===== src/rtl/ir_pkg.sv =====
// Frame layout shared by the IR receiver, command scheduler and LED manager.
// Address occupies the upper bits and the command the lower bits of each 12-bit frame.
package ir_pkg;

    localparam int IR_DATA_W   = 12;
    localparam int IR_CMD_LSB  = 0;
    localparam int IR_CMD_W    = 7;
    localparam int IR_ADDR_LSB = 7;
    localparam int IR_ADDR_W   = 5;

    typedef logic [IR_DATA_W-1:0] ir_frame_t;

    function automatic logic [IR_ADDR_W-1:0] ir_addr(input ir_frame_t f);
        return f[IR_ADDR_LSB +: IR_ADDR_W];
    endfunction

    function automatic logic [IR_CMD_W-1:0] ir_cmd(input ir_frame_t f);
        return f[IR_CMD_LSB +: IR_CMD_W];
    endfunction

endpackage


===== src/rtl/cmd_fifo.sv =====
// Synchronous FIFO with an occupancy counter and a registered head word.
// Latency: a push into an empty FIFO shows at head_dat the next cycle.
// Backpressure: a push while full is accepted only with a same-cycle pop; pop while empty is ignored.
module cmd_fifo #(
    parameter int WIDTH = 12,
    parameter int DEPTH = 4
) (
    input  logic                       clk,
    input  logic                       rst,
    input  logic                       push,
    input  logic [WIDTH-1:0]           push_dat,
    input  logic                       pop,
    output logic [WIDTH-1:0]           head_dat,
    output logic                       full,
    output logic                       empty,
    output logic [$clog2(DEPTH):0]     level
);

    localparam int PTR_W = $clog2(DEPTH);
    localparam int LVL_W = PTR_W + 1;

    logic [WIDTH-1:0] mem_q [DEPTH];
    logic [WIDTH-1:0] mem_d [DEPTH];
    logic [PTR_W-1:0] wr_q, wr_d, rd_q, rd_d;
    logic [LVL_W-1:0] count_q, count_d;
    logic [WIDTH-1:0] head_q, head_d;
    logic             push_en, pop_en;

    assign full     = (count_q == LVL_W'(DEPTH));
    assign empty    = (count_q == '0);
    assign level    = count_q;
    assign head_dat = head_q;

    always_comb begin
        pop_en  = pop & ~empty;
        push_en = push & (~full | pop_en);
        mem_d   = mem_q;
        wr_d    = wr_q;
        rd_d    = rd_q;
        count_d = count_q;
        if (push_en) begin
            mem_d[wr_q] = push_dat;
            wr_d        = wr_q + PTR_W'(1);
        end
        if (pop_en) begin
            rd_d = rd_q + PTR_W'(1);
        end
        case ({push_en, pop_en})
            2'b10:   count_d = count_q + LVL_W'(1);
            2'b01:   count_d = count_q - LVL_W'(1);
            default: count_d = count_q;
        endcase
        // The slot being written this cycle may be the next head (empty, or one entry being replaced).
        if (count_d == '0) begin
            head_d = '0;
        end else if (push_en && (wr_q == rd_d)) begin
            head_d = push_dat;
        end else begin
            head_d = mem_q[rd_d];
        end
    end

    always_ff @(posedge clk) begin
        mem_q <= mem_d;
        if (rst) begin
            wr_q    <= '0;
            rd_q    <= '0;
            count_q <= '0;
            head_q  <= '0;
        end else begin
            wr_q    <= wr_d;
            rd_q    <= rd_d;
            count_q <= count_d;
            head_q  <= head_d;
        end
    end

endmodule


===== src/rtl/ir_cmd_scheduler.sv =====
// Classifies IR frames (address filter, key-hold repeat suppression) and queues accepted commands.
// Latency: frame edge in cycle N gives cmd_valid in N+1 when the queue was empty.
// Backpressure: cmd_valid/cmd_ready; frames arriving while the queue is full are counted and dropped.
module ir_cmd_scheduler
    import ir_pkg::*;
#(
    parameter int                   DATA_W         = 12,
    parameter logic [IR_ADDR_W-1:0] ADDR_MATCH     = 5'h01,
    parameter bit                   ADDR_FILTER_EN = 1'b1,
    parameter int                   REPEAT_WINDOW  = 3_000_000,
    parameter int                   FIFO_DEPTH     = 4
) (
    input  logic                          clk,
    input  logic                          rst,
    input  logic [DATA_W-1:0]             rx_data,
    input  logic                          rx_rdy,
    output logic [DATA_W-1:0]             cmd_out,
    output logic                          cmd_valid,
    input  logic                          cmd_ready,
    output logic                          repeat_pulse,
    output logic                          key_held,
    output logic [7:0]                    drop_count,
    output logic [$clog2(FIFO_DEPTH):0]   fifo_level
);

    localparam int TIMER_W = $clog2(REPEAT_WINDOW + 1);

    typedef enum logic {ST_IDLE, ST_HOLD} rpt_state_t;

    rpt_state_t        state_q, state_d;
    logic [TIMER_W-1:0] timer_q, timer_d;
    logic [DATA_W-1:0] last_q, last_d;
    logic              last_vld_q, last_vld_d;
    logic              rpt_q, rpt_d;
    logic [7:0]        drop_q, drop_d;
    logic              rx_rdy_q;
    logic              new_frame, addr_miss, push_req, pop, fifo_full, fifo_empty;

    assign new_frame    = rx_rdy & ~rx_rdy_q;
    assign addr_miss    = ADDR_FILTER_EN && (rx_data[IR_ADDR_LSB +: IR_ADDR_W] != ADDR_MATCH);
    assign cmd_valid    = ~fifo_empty;
    assign pop          = cmd_valid & cmd_ready;
    assign key_held     = (state_q == ST_HOLD);
    assign repeat_pulse = rpt_q;
    assign drop_count   = drop_q;

    always_comb begin
        state_d    = state_q;
        timer_d    = timer_q;
        last_d     = last_q;
        last_vld_d = last_vld_q;
        rpt_d      = 1'b0;
        drop_d     = drop_q;
        push_req   = 1'b0;
        if (state_q == ST_HOLD) begin
            if (timer_q <= TIMER_W'(1)) begin
                state_d = ST_IDLE;
                timer_d = '0;
            end else begin
                timer_d = timer_q - TIMER_W'(1);
            end
        end
        if (new_frame) begin
            if (addr_miss) begin
                drop_d = (drop_q == 8'hFF) ? drop_q : drop_q + 8'd1;
            end else if (last_vld_q && (state_q == ST_HOLD) && (rx_data == last_q)) begin
                rpt_d   = 1'b1;
                state_d = ST_HOLD;
                timer_d = TIMER_W'(REPEAT_WINDOW);
            end else begin
                push_req   = 1'b1;
                last_d     = rx_data;
                last_vld_d = 1'b1;
                state_d    = ST_HOLD;
                timer_d    = TIMER_W'(REPEAT_WINDOW);
                // Overflow still arms the hold window so the remote's repeats stay suppressed.
                if (fifo_full && !pop) begin
                    drop_d = (drop_q == 8'hFF) ? drop_q : drop_q + 8'd1;
                end
            end
        end
    end

    always_ff @(posedge clk) begin
        rx_rdy_q <= rx_rdy;
        if (rst) begin
            state_q    <= ST_IDLE;
            timer_q    <= '0;
            last_q     <= '0;
            last_vld_q <= 1'b0;
            rpt_q      <= 1'b0;
            drop_q     <= '0;
        end else begin
            state_q    <= state_d;
            timer_q    <= timer_d;
            last_q     <= last_d;
            last_vld_q <= last_vld_d;
            rpt_q      <= rpt_d;
            drop_q     <= drop_d;
        end
    end

    cmd_fifo #(
        .WIDTH (DATA_W),
        .DEPTH (FIFO_DEPTH)
    ) u_cmd_fifo (
        .clk      (clk),
        .rst      (rst),
        .push     (push_req),
        .push_dat (rx_data),
        .pop      (pop),
        .head_dat (cmd_out),
        .full     (fifo_full),
        .empty    (fifo_empty),
        .level    (fifo_level)
    );

endmodule


===== config.mk =====
export PLATFORM = ihp-sg13g2
export DESIGN_NAME = ir_cmd_scheduler
export DESIGN_NICKNAME = d
export VERILOG_FILES = /design/src/rtl/ir_pkg.sv /design/src/rtl/cmd_fifo.sv /design/src/rtl/ir_cmd_scheduler.sv
export SDC_FILE = /design/constraint.sdc
export NUM_CORES = 1
export LEC_CHECK = 0
export BUFFER_PORTS_ARGS = -buffer_cell sg13g2_buf_2
export CORE_ASPECT_RATIO = 1.4
export CORE_MARGIN = 20
export CORE_UTILIZATION = 65
export CTS_CLUSTER_DIAMETER = 100
export DETAILED_ROUTE_END_ITERATION = 8
export PLACE_DENSITY = 0.95
export SYNTH_ARGS = -nofsm -noshare
export SYNTH_HDL_FRONTEND = slang
export SYNTH_HIERARCHICAL = 1
export SYNTH_SLANG_ARGS = --single-unit

===== constraint.sdc =====
create_clock -name clk -period 3.69 [get_ports clk]
set_clock_uncertainty 0.2 [all_clocks]
set_input_delay 0.738 -clock clk [delete_from_list [all_inputs] [get_ports clk]]
set_output_delay 0.738 -clock clk [all_outputs]
set_load 0.01 [all_outputs]

==> results of run 1 <==
==> routing by layer <==
metal | vias to the layer above | part of all wire [%] | GRT usage, %
Metal4 | 6 | 12 | 1.99
Metal5 | - | 0.037 | 0
Metal2 | 2788 | 53 | 31.6
Metal3 | 481 | 35 | 12.9
Metal1 | 2781 | - | -
==> sequential cells by signal, summed over array words and instances, names as in the netlist <==
register,count
timer_q,22
last_q,12
u_cmd_fifo/rd_q,2
u_cmd_fifo/wr_q,2
u_cmd_fifo/head_dat,12
u_cmd_fifo/level,3
last_vld_q,1
rx_rdy_q,1
key_held,1
u_cmd_fifo/mem_q,48
drop_count,8
repeat_pulse,1
==> worst paths after layout <==
kind | endpoint | slack [ns] | cells after the start
max | u_cmd_fifo/head_dat[7] | 0.89 | 13
min | last_q[11] | 0.11 | 2
max reg2reg | u_cmd_fifo/head_dat[7] | 1.19 | 12
min reg2reg | last_q[11] | 0.11 | 2
==> final cells by class <==
class / count / area [um2]
inverter: 22 / 123
clock inverter: 15 / 81.6
timing repair buffer: 94 / 757
fill: 516 / 2700
sequential: 113 / 5540
clock buffer: 49 / 1500
tie: 113 / 820
multi-input combinational: 498 / 5390
==> stage by stage <==
step	area [um2]	utilization (%)	hold WS (ns)	cells	setup slack, ns
after CTS	14200	84.0	0.107	904	0.979
after global placement	12600	74.7	0.0775	840	0.830
after floorplan	12300	-	0.0640	788	1.22
after global routing	14200	84.0	0.129	904	0.756
after detailed placement	12600	74.7	0.0813	840	0.682
final	14200	84.0	0.112	904	0.886
==> layout by cell type (no fill, tap or decap), types with 2 or more instances in the layout <==
master    instances
dfrbpq_1        113
or4_1             9
nor2b_1          63
nor2_2            2
buf_8            33
a21o_1            3
a221oi_1          3
o21ai_1          46
or3_1             5
nand2b_1         16
and4_1            3
buf_1            53
xor2_1           19
nor3_2            3
nand2_2           2
inv_1            35
or2_1             3
nand4_1           4
nand3_1          18
mux2_1           71
nor3_1           21
a21oi_1          89
a22oi_1           3
nor4_2            3
tiehi           113
nor4_1           17
nor2_1           53
xnor2_1           5
and3_2            3
and2_1            4
buf_2            41
nand2_1          28
buf_16           16
inv_2             2
==> worst max-delay path, stage by stage <==
cell	delay (ns)
buf_2	0.12
xor2_1	0.14
nor4_1	0.24
nand4_1	0.27
nand2_2	0.11
inv_2	0.09
buf_1	0.15
nand3_1	0.07
nor3_1	0.07
nor3_1	0.38
buf_1	0.28
o21ai_1	0.09
a21oi_1	0.09
==> logic make-up (layout without fill, tap and decap cells) <==
kind of cell           count (synthesis)  count (layout)  synth area share, %
AND/OR/NAND/NOR                      259             259                 21.0
AO/OA/AOI/OAI                        144             144                 11.6
flip-flops                           113             113                 48.1
other                                  2             113                0.126
XOR/XNOR                              24              24                 3.03
buffers and inverters                 64             180                 4.97
multiplexers                          71              71                 11.2
==> power groups by stage <==
stage	sequential, mW	clock [mW]	combinational [mW]
2_1_floorplan	1.71	0	0.0770
3_3_place_gp	1.71	0	0.101
3_5_place_dp	1.71	0	0.106
4_1_cts	1.70	1.81	0.110
5_1_grt	1.70	1.88	0.126
6_report	1.70	1.81	0.116
==> flow_summary.toml, run 1 <==
[synth]
ys_ff_latch = 113
synthTopCellsByArea = "dfrbpq_1 (48%), mux2_1 (11%), a21oi_1 (7.0%), nor2b_1 (5.0%), o21ai_1 (3.6%)"
seq_area_frac_synth_pct = 48.1
synthFlopType = "dfrbpq_1"
synth_top_cell_area_share_pct = 48.1
syn-cell-area_um2 = 11500
syn_inst = 677
ys_types = 36
post_synth.cell_area_avg_um2 = 17.0
synth_top_area_cell = "dfrbpq_1"
yosysWarnings = 4
synth.most_common_cell = "dfrbpq_1"
synthTopCellsByCount = "dfrbpq_1 (113), a21oi_1 (89), mux2_1 (71)"

[sta]
fin_crit_sh_pct = 76.0
fin_setup_tns_ns = 0
finalSetupViolCount = 0
rsz0062_at_grt = "false"
hold_violations = 0
slew_violations = 0
slew_headroom_pct = 80.8
drv_fanout = 1
fin_crit_ns = 2.80
worst_pin_slew_ns = 0.482
fmax_ghz = 0.357

[detailed_routing]
first_iter_violations = 687
vias_per_cell = 6.70
wl_metal4_mm = 2.93
first_pass_iters = 5
metal2_length_mm = 13.0
wire_per_inst_um = 26.9
ant_nets = 0
drc = 0
dr_wl_metal3_mm = 8.44
num_vias = 6056
totalWireLength_mm = 24.3

[cts]
cts_sinks = 113
cts_resized = 0
cts_max_level = 5
cts_tree = "done"
clockBufferDepth = 3
cts_setup_buffers = 0
clkLatencyLatePin_ns = 0.36
path_clk_slew_ns = 0.03
cts_made_buffers = 49
root_buffer = "buf_8"
hold_buffers = 0

[grt]
grt_pass1_wl_mm = 37.7
grt_pass1_vias = 5578
antenna_found_initial = 0
grt_max_degree = 17
overflow = 0
grt.total_usage_pct = 11.0

[floorplan]
nWellTaps = 0
initial_core_util_pct = 68.1
die_h_um = 197
fp.coreArea_um2 = 16900
top_level_ports = 42
die_x_um = 152
dieArea_um2 = 30100
num_rows = 40

[status]
violations = "fanout limit"
status = "finished, violations left"

[flow_run]
max-cap-violations = 0

[power_and_ir_drop]
ir_worst_vdd_mv = 4.01
combinationalPowerShare_pct = 3.2
internal-power_mw = 3.03
clkPwrFrac_pct = 49.8
leakage_nw = 294
sequentialPowerShare_pct = 47.0
p_switching_mw = 0.593
power_density_nw_per_um2 = 255
total_power_mw = 3.62
netSwitchingFraction_pct = 16.4

[setup_path]
worstPathMaxFanout = 7
critPathRequiredTime_ns = 3.72
crit_arrival_ns = 2.83
timing.rr.start = "last_q[7]"
worst-setup-path-type = "primary input to register"
startpoint_type = "primary input"
endpoint_kind = "register"
cp-startpoint = "rx_data[7]"

[cells_and_area]
area_growth_syn_to_layout_pct = 23.5
antennaDiodeCount = 0
fin_nets = 907
drive_above_1_share_pct = 11.7

[place]
gp_congestion = 0.530
hpwlAfterDp_mm = 16.4
io_buffers = 41

[hold_path]
hold_class = "register to register"
min_from = "last_q[11]"
Note: power is estimated with default switching activity, not from simulation.
==> run 2, diff against run 1 <==
- ABC_AREA: unset -> 1
- CORE_UTILIZATION: 65 -> 55
- PLACE_DENSITY: 0.95 -> 0.89
- clock period: 3.69 -> 2.5 ns (I/O delays scaled with it)
==> run 2 against run 1 <==
  * The run still ends with fanout limit unresolved
  * Sequential share of layout area grew 0.45 points
  * Sequential cell count stayed put
  * Count of clock-buffer cells in the layout stayed put
  * Synthesized cell count is 16% higher
  * Sequential power rose by 47%
  * Largest cell class unchanged
==> flow_summary.toml, run 2 <==
[status]
status = "finished, violations left"
violations = "fanout limit"

[power_and_ir_drop]
power_density_nw_per_um2 = 381
ir_worst_vdd_mv = 10.2
leakage_nw = 438

[cells_and_area]
finalCoreUtilization_pct = 71.7
fin_nets = 1024
area_growth_syn_to_layout_pct = 25.4
multi_input_area_um2 = 4870
fin_area_um2 = 14000
drive_above_1_share_pct = 16.7
layout_commonest_cell = "nand2_1"
antennaDiodeCount = 0
largest_register_ffs = 48
largest_register = "u_cmd_fifo/mem_q"
fillers = 900
finalNonFillerCells = 1021
mostFrequentLayoutCells = "nand2_1 (145), dfrbpq_1 (113), tiehi (113)"
largest_registers = "u_cmd_fifo/mem_q (48), timer_q (22)"
seqCellArea_um2 = 5540

[detailed_routing]
num_vias = 5609
ant_nets = 0
totalWireLength_mm = 20.0
first_pass_iters = 5
dr_wl_metal3_mm = 7.38
wl_metal4_mm = 1.49
drc = 0
wire_per_inst_um = 19.6
vias_per_cell = 5.49
metal2_length_mm = 11.2
first_iter_violations = 248

[sta]
drv_fanout = 1
finalSetupViolCount = 0
fin_crit_ns = 2.17
slew_headroom_pct = 83.3
hold_violations = 0
fin_setup_tns_ns = 0
slew_violations = 0
rsz0062_at_grt = "false"
worst_slack_ns = 0.330
fin_crit_sh_pct = 86.8
fmax_ghz = 0.461
worst_pin_slew_ns = 0.419

[place]
dp.cells = 957
place_area_um2 = 12500
gp_congestion = 0.501
hpwlAfterDp_mm = 14.7
pre_cts_ws_ns = 0.0346
io_buffers = 41

[setup_path]
timing.rr.start = "key_held"
rr_worst_depth = 18
crit_chain = "nand2_1 > inv_1 > nand2_1 > nor2_1 > nand2_1 > nor2_1 > nand2_1 > nand2_2 > inv_1 > nand2_2 > nor2_1 > nor2_2 > nand2b_1 > nand3_1 > nand2_1 > nor2_1 > buf_2 > nor2_2"
rr_endpoint = "u_cmd_fifo/head_dat[6]"
endpoint_kind = "register"
worst-setup-path-type = "register to register"
startpoint_type = "register"
crit_arrival_ns = 2.21
worstPathMaxFanout = 8
rrSetupSlack_ns = 0.33
cpMostUsedCell = "nand2_1"
critPathRequiredTime_ns = 2.54
crit_slowest_cell = "dfrbpq_1"
slowest_delay_ns = 0.27

[synth]
synthTopCellsByArea = "dfrbpq_1 (49%), nand2_1 (9.4%), nor2_1 (5.9%), nor2_2 (5.1%), nand3_1 (4.9%)"
synth_top_area_cell = "dfrbpq_1"
syn-cell-area_um2 = 11200
synthTopCellsByCount = "nand2_1 (145), dfrbpq_1 (113), nor2_1 (91)"
post_synth.cell_area_avg_um2 = 14.3
syn_inst = 786
ys_types = 27
yosysWarnings = 4
synth_top_cell_area_share_pct = 49.4
seq_area_frac_synth_pct = 49.4
synth.most_common_cell = "nand2_1"
synthFlopType = "dfrbpq_1"
ys_ff_latch = 113

[hold_path]
hold_path_depth = 1
hold_class = "primary input to register"
min_to = "rx_rdy_q"
min_from = "rx_rdy"

[cts]
cts_sinks = 113
cts_made_buffers = 49
hold_buffers = 0
root_buffer = "buf_8"
path_clk_slew_ns = 0.02
cts_max_level = 5
clkLatencyLatePin_ns = 0.36
clockBufferDepth = 3
cts_tree = "done"
cts_resized = 0
cts_setup_buffers = 0

[floorplan]
die_x_um = 161
top_level_ports = 42
num_rows = 43
die_h_um = 209
fp.coreArea_um2 = 19600
initial_core_util_pct = 57.2
dieArea_um2 = 33600
nWellTaps = 0

[grt]
grt.total_usage_pct = 8.21
grt_pass1_vias = 5298
antenna_found_initial = 0
grt_max_degree = 17
overflow = 0
grt_pass1_wl_mm = 32.3

[flow_run]
max-cap-violations = 0
## run 2: cell types whose count changed after synthesis, moves of 10 or more
| cell | delta |
|---|---|
| a21oi_1 | -37 |
| nand2_2 | +10 |
| nor3_1 | -16 |
| inv_1 | +69 |
| nor2_1 | +38 |
| xor2_1 | -11 |
| mux2_1 | -71 |
| nand3_1 | +43 |
| nand2_1 | +117 |
| nor4_1 | -16 |
| o21ai_1 | +10 |
| nor2_2 | +51 |
| nor2b_1 | -48 |
## run 2: kinds of logic (layout without fill, tap and decap cells)
| family | Yosys count | count (layout) | share of synthesized area (%) |
|---|---|---|---|
| xor+xnor | 22 | 22 | 2.85 |
| buf+inv | 121 | 245 | 7.03 |
| simple gates | 415 | 415 | 31.2 |
| flops | 113 | 113 | 49.4 |
| other cells | 2 | 113 | 0.130 |
| compound gates | 113 | 113 | 9.36 |
## run 2: metal layers
metal,share of wire [%],track usage [%],up-vias
Metal1,-,-,2921
Metal2,56,22.4,2441
Metal3,37,11.2,247
Metal4,7.4,0.689,0
Metal5,0,0,-
## run 2: worst max-delay path by stage
stage	from	end	slack [ns]	cells past startpoint
after floorplan	rx_data[8]	u_cmd_fifo/head_dat[10]	0.26	17
after global placement	rx_data[11]	u_cmd_fifo/head_dat[5]	0.08	18
after detailed placement	rx_data[11]	u_cmd_fifo/head_dat[6]	0.03	18
after CTS	u_cmd_fifo/level[0]	u_cmd_fifo/head_dat[10]	0.34	13
after global routing	key_held	u_cmd_fifo/head_dat[6]	0.13	18
final	key_held	u_cmd_fifo/head_dat[6]	0.33	18
## run 2: layout make-up
class | count | share of cell area [%]
Clock inverter | 15 | 0.581
Sequential cell | 113 | 39.4
Multi-Input combinational cell | 550 | 34.7
Clock buffer | 49 | 10.7
Inverter | 92 | 3.60
Tie cell | 113 | 5.84
Timing Repair Buffer | 89 | 5.20
## run 2: worst max-delay path: cells and delay by family, from the launching register on
family / cells / cell delay, ns
AND/OR/NAND/NOR: 15 / 1.19
buffers and inverters: 3 / 0.37
flip-flops: 1 / 0.27
## run 2: per-stage QoR
stage	total power [mW]	hold WS [ns]
after floorplan	2.67	0.0657
after global placement	2.71	0.0774
after detailed placement	2.72	0.0788
after CTS	5.37	0.0195
after global routing	5.51	0.00854
final	5.36	0.0320
## run 2: report_power, final
group	switching (mW)	internal [mW]
Clock	0.734	1.91
Combinational	0.139	0.0701
Sequential	0.0169	2.49
==> run 3, diff against run 2 <==
==> constraint.sdc (replaced) <==
create_clock -name clk -period 2.5 [get_ports clk]
set_clock_uncertainty 0.2 [all_clocks]
set_input_delay 0.375 -clock clk [delete_from_list [all_inputs] [get_ports clk]]
set_output_delay 0.375 -clock clk [all_outputs]
set_load 0.01 [all_outputs]
==> run 3 against run 2 <==
  * The flow still finishes with violations (fanout limit)
  * Wire length up 5.7%
  * Design area up 0.78%
  * Critical path type is now primary input to register
  * Worst setup slack worse by 0.22 ns
  * Sequential power about the same
  * Via count up 1.9%
  * Highest routed layer is now Metal5
==> flow_summary.toml, run 3 (same netlist as run 2, synthesis figures left out) <==
[detailed_routing]
first_iter_violations = 347
wire_per_inst_um = 20.7
totalWireLength_mm = 21.2
vias_per_cell = 5.59
dr_wl_metal3_mm = 7.75
ant_nets = 0
wl_metal4_mm = 1.64
highest_layer = "Metal5"
metal2_length_mm = 11.8
first_pass_iters = 4
drc = 0
num_vias = 5718

[grt]
grt_pass1_vias = 5237
antenna_found_initial = 0
grt_max_degree = 17
grt_pass1_wl_mm = 33.8
grt.total_usage_pct = 8.58
overflow = 0

[place]
io_buffers = 41
place_area_um2 = 12500
pre_cts_ws_ns = 0.0274
dp.cells = 954
gp_congestion = 0.503
hpwlAfterDp_mm = 15.0

[cts]
clockBufferDepth = 3
cts_tree = "done"
cts_max_level = 5
cts_sinks = 113
clkLatencyLatePin_ns = 0.37
cts_made_buffers = 49
root_buffer = "buf_8"
path_clk_slew_ns = 0.02

[cells_and_area]
area_growth_syn_to_layout_pct = 26.3
largest_register_ffs = 48
fillers = 872
fin_nets = 1026
mostFrequentLayoutCells = "nand2_1 (145), dfrbpq_1 (113), tiehi (113)"
drive_above_1_share_pct = 16.7
largest_register = "u_cmd_fifo/mem_q"
finalNonFillerCells = 1023
fin_area_um2 = 14200
largest_registers = "u_cmd_fifo/mem_q (48), timer_q (22)"
antennaDiodeCount = 0
layout_commonest_cell = "nand2_1"

[hold_path]
min_from = "rx_data[1]"
hold_class = "primary input to register"

[setup_path]
worst-setup-path-type = "primary input to register"
crit_chain = "dlygate4sd3_1 > buf_2 > inv_1 > nand3_1 > nor3_2 > nand2_2 > inv_2 > nand2_2 > inv_1 > nand2_2 > nor2_1 > nor2_2 > nand2_1 > nand2_1 > nand2_1 > nand2_1 > nor2_2 > buf_8 > nor2_2"
slowest_delay_ns = 0.36
cp-startpoint = "rx_data[8]"
crit_slowest_cell = "dlygate4sd3_1"
endpoint_kind = "register"
timing.rr.start = "u_cmd_fifo/level[0]"
crit_arrival_ns = 2.44
cpMostUsedCell = "nand2_1"
critPathRequiredTime_ns = 2.55
startpoint_type = "primary input"
path_buf_inv = 6
cpLargestDelayFamily = "simple AND/OR/NAND/NOR gates"
worstPathMaxFanout = 8

[power_and_ir_drop]
power_density_nw_per_um2 = 380
total_power_mw = 5.38
leakage_nw = 439
ir_worst_vdd_mv = 7.59

[floorplan]
num_rows = 43
nWellTaps = 0
fp.coreArea_um2 = 19600
top_level_ports = 42
die_x_um = 161
die_h_um = 209
dieArea_um2 = 33600
initial_core_util_pct = 57.2

[sta]
worst_slack_ns = 0.108
slew_violations = 0
hold_ws_ns = 0.0251
hold_violations = 0
worst_pin_slew_ns = 0.444
fin_crit_sh_pct = 95.7
drv_fanout = 1
finalSetupViolCount = 0
fmax_ghz = 0.418
fin_crit_ns = 2.39
slew_headroom_pct = 82.3

[flow_run]
max-cap-violations = 0

[status]
status = "finished, violations left"
violations = "fanout limit"
run 3: changes by cell type in the layout (fill, tap and decap cells not counted), sizes merged:
cell,before,now
buf,138,135
dlygate4sd3,0,5
run 3: area by class of cell:
| class | instances | area, um2 | share of cell area (%) |
|---|---|---|---|
| Sequential cell | 113 | 5540 | 39.1 |
| Clock buffer | 49 | 1500 | 10.6 |
| Multi-Input combinational cell | 550 | 4880 | 34.4 |
| Clock inverter | 15 | 81.6 | 0.577 |
| Timing Repair Buffer | 91 | 833 | 5.88 |
| Tie cell | 113 | 820 | 5.79 |
| Inverter | 92 | 506 | 3.58 |
run 3: tightest hold or removal path, stage by stage:
cell and delay (ns):
buf_2 0.09, nand2_1 0.05, o21ai_1 0.04
run 3: report_power, final:
group          switching (mW)  total (mW)  internal (mW)
Sequential             0.0194        2.51           2.49
Combinational           0.141       0.215         0.0741
Clock                   0.747        2.66           1.91
run 3: worst paths after layout:
path / endpoint / slack [ns] / cells past startpoint
max: u_cmd_fifo/head_dat[9] / 0.11 / 19
min: u_cmd_fifo/mem_q[25] / 0.03 / 3
max reg2reg: u_cmd_fifo/head_dat[8] / 0.28 / 13
min reg2reg: u_cmd_fifo/mem_q[8] / 0.09 / 2
run 3: timing repair:
item	4_1_cts	5_1_grt
setup buffers	0	0
hold buffers	5	0
resized for setup	0	2
endpoints found under the hold margin	6	0
endpoints found under the setup margin	0	22
run 3: routing by layer:
layer | vias to the layer above | GRT usage [%]
Metal5 | - | 0
Metal4 | 4 | 0.331
Metal3 | 300 | 11.1
Metal2 | 2481 | 24.5
Metal1 | 2933 | -
run 3: stage by stage:
step	utilization (%)	setup TNS, ns
floorplan	-	0
global placement	63.7	0
detailed placement	63.7	0
CTS	72.3	0
global route	72.3	-0.0263
finish	72.3	0
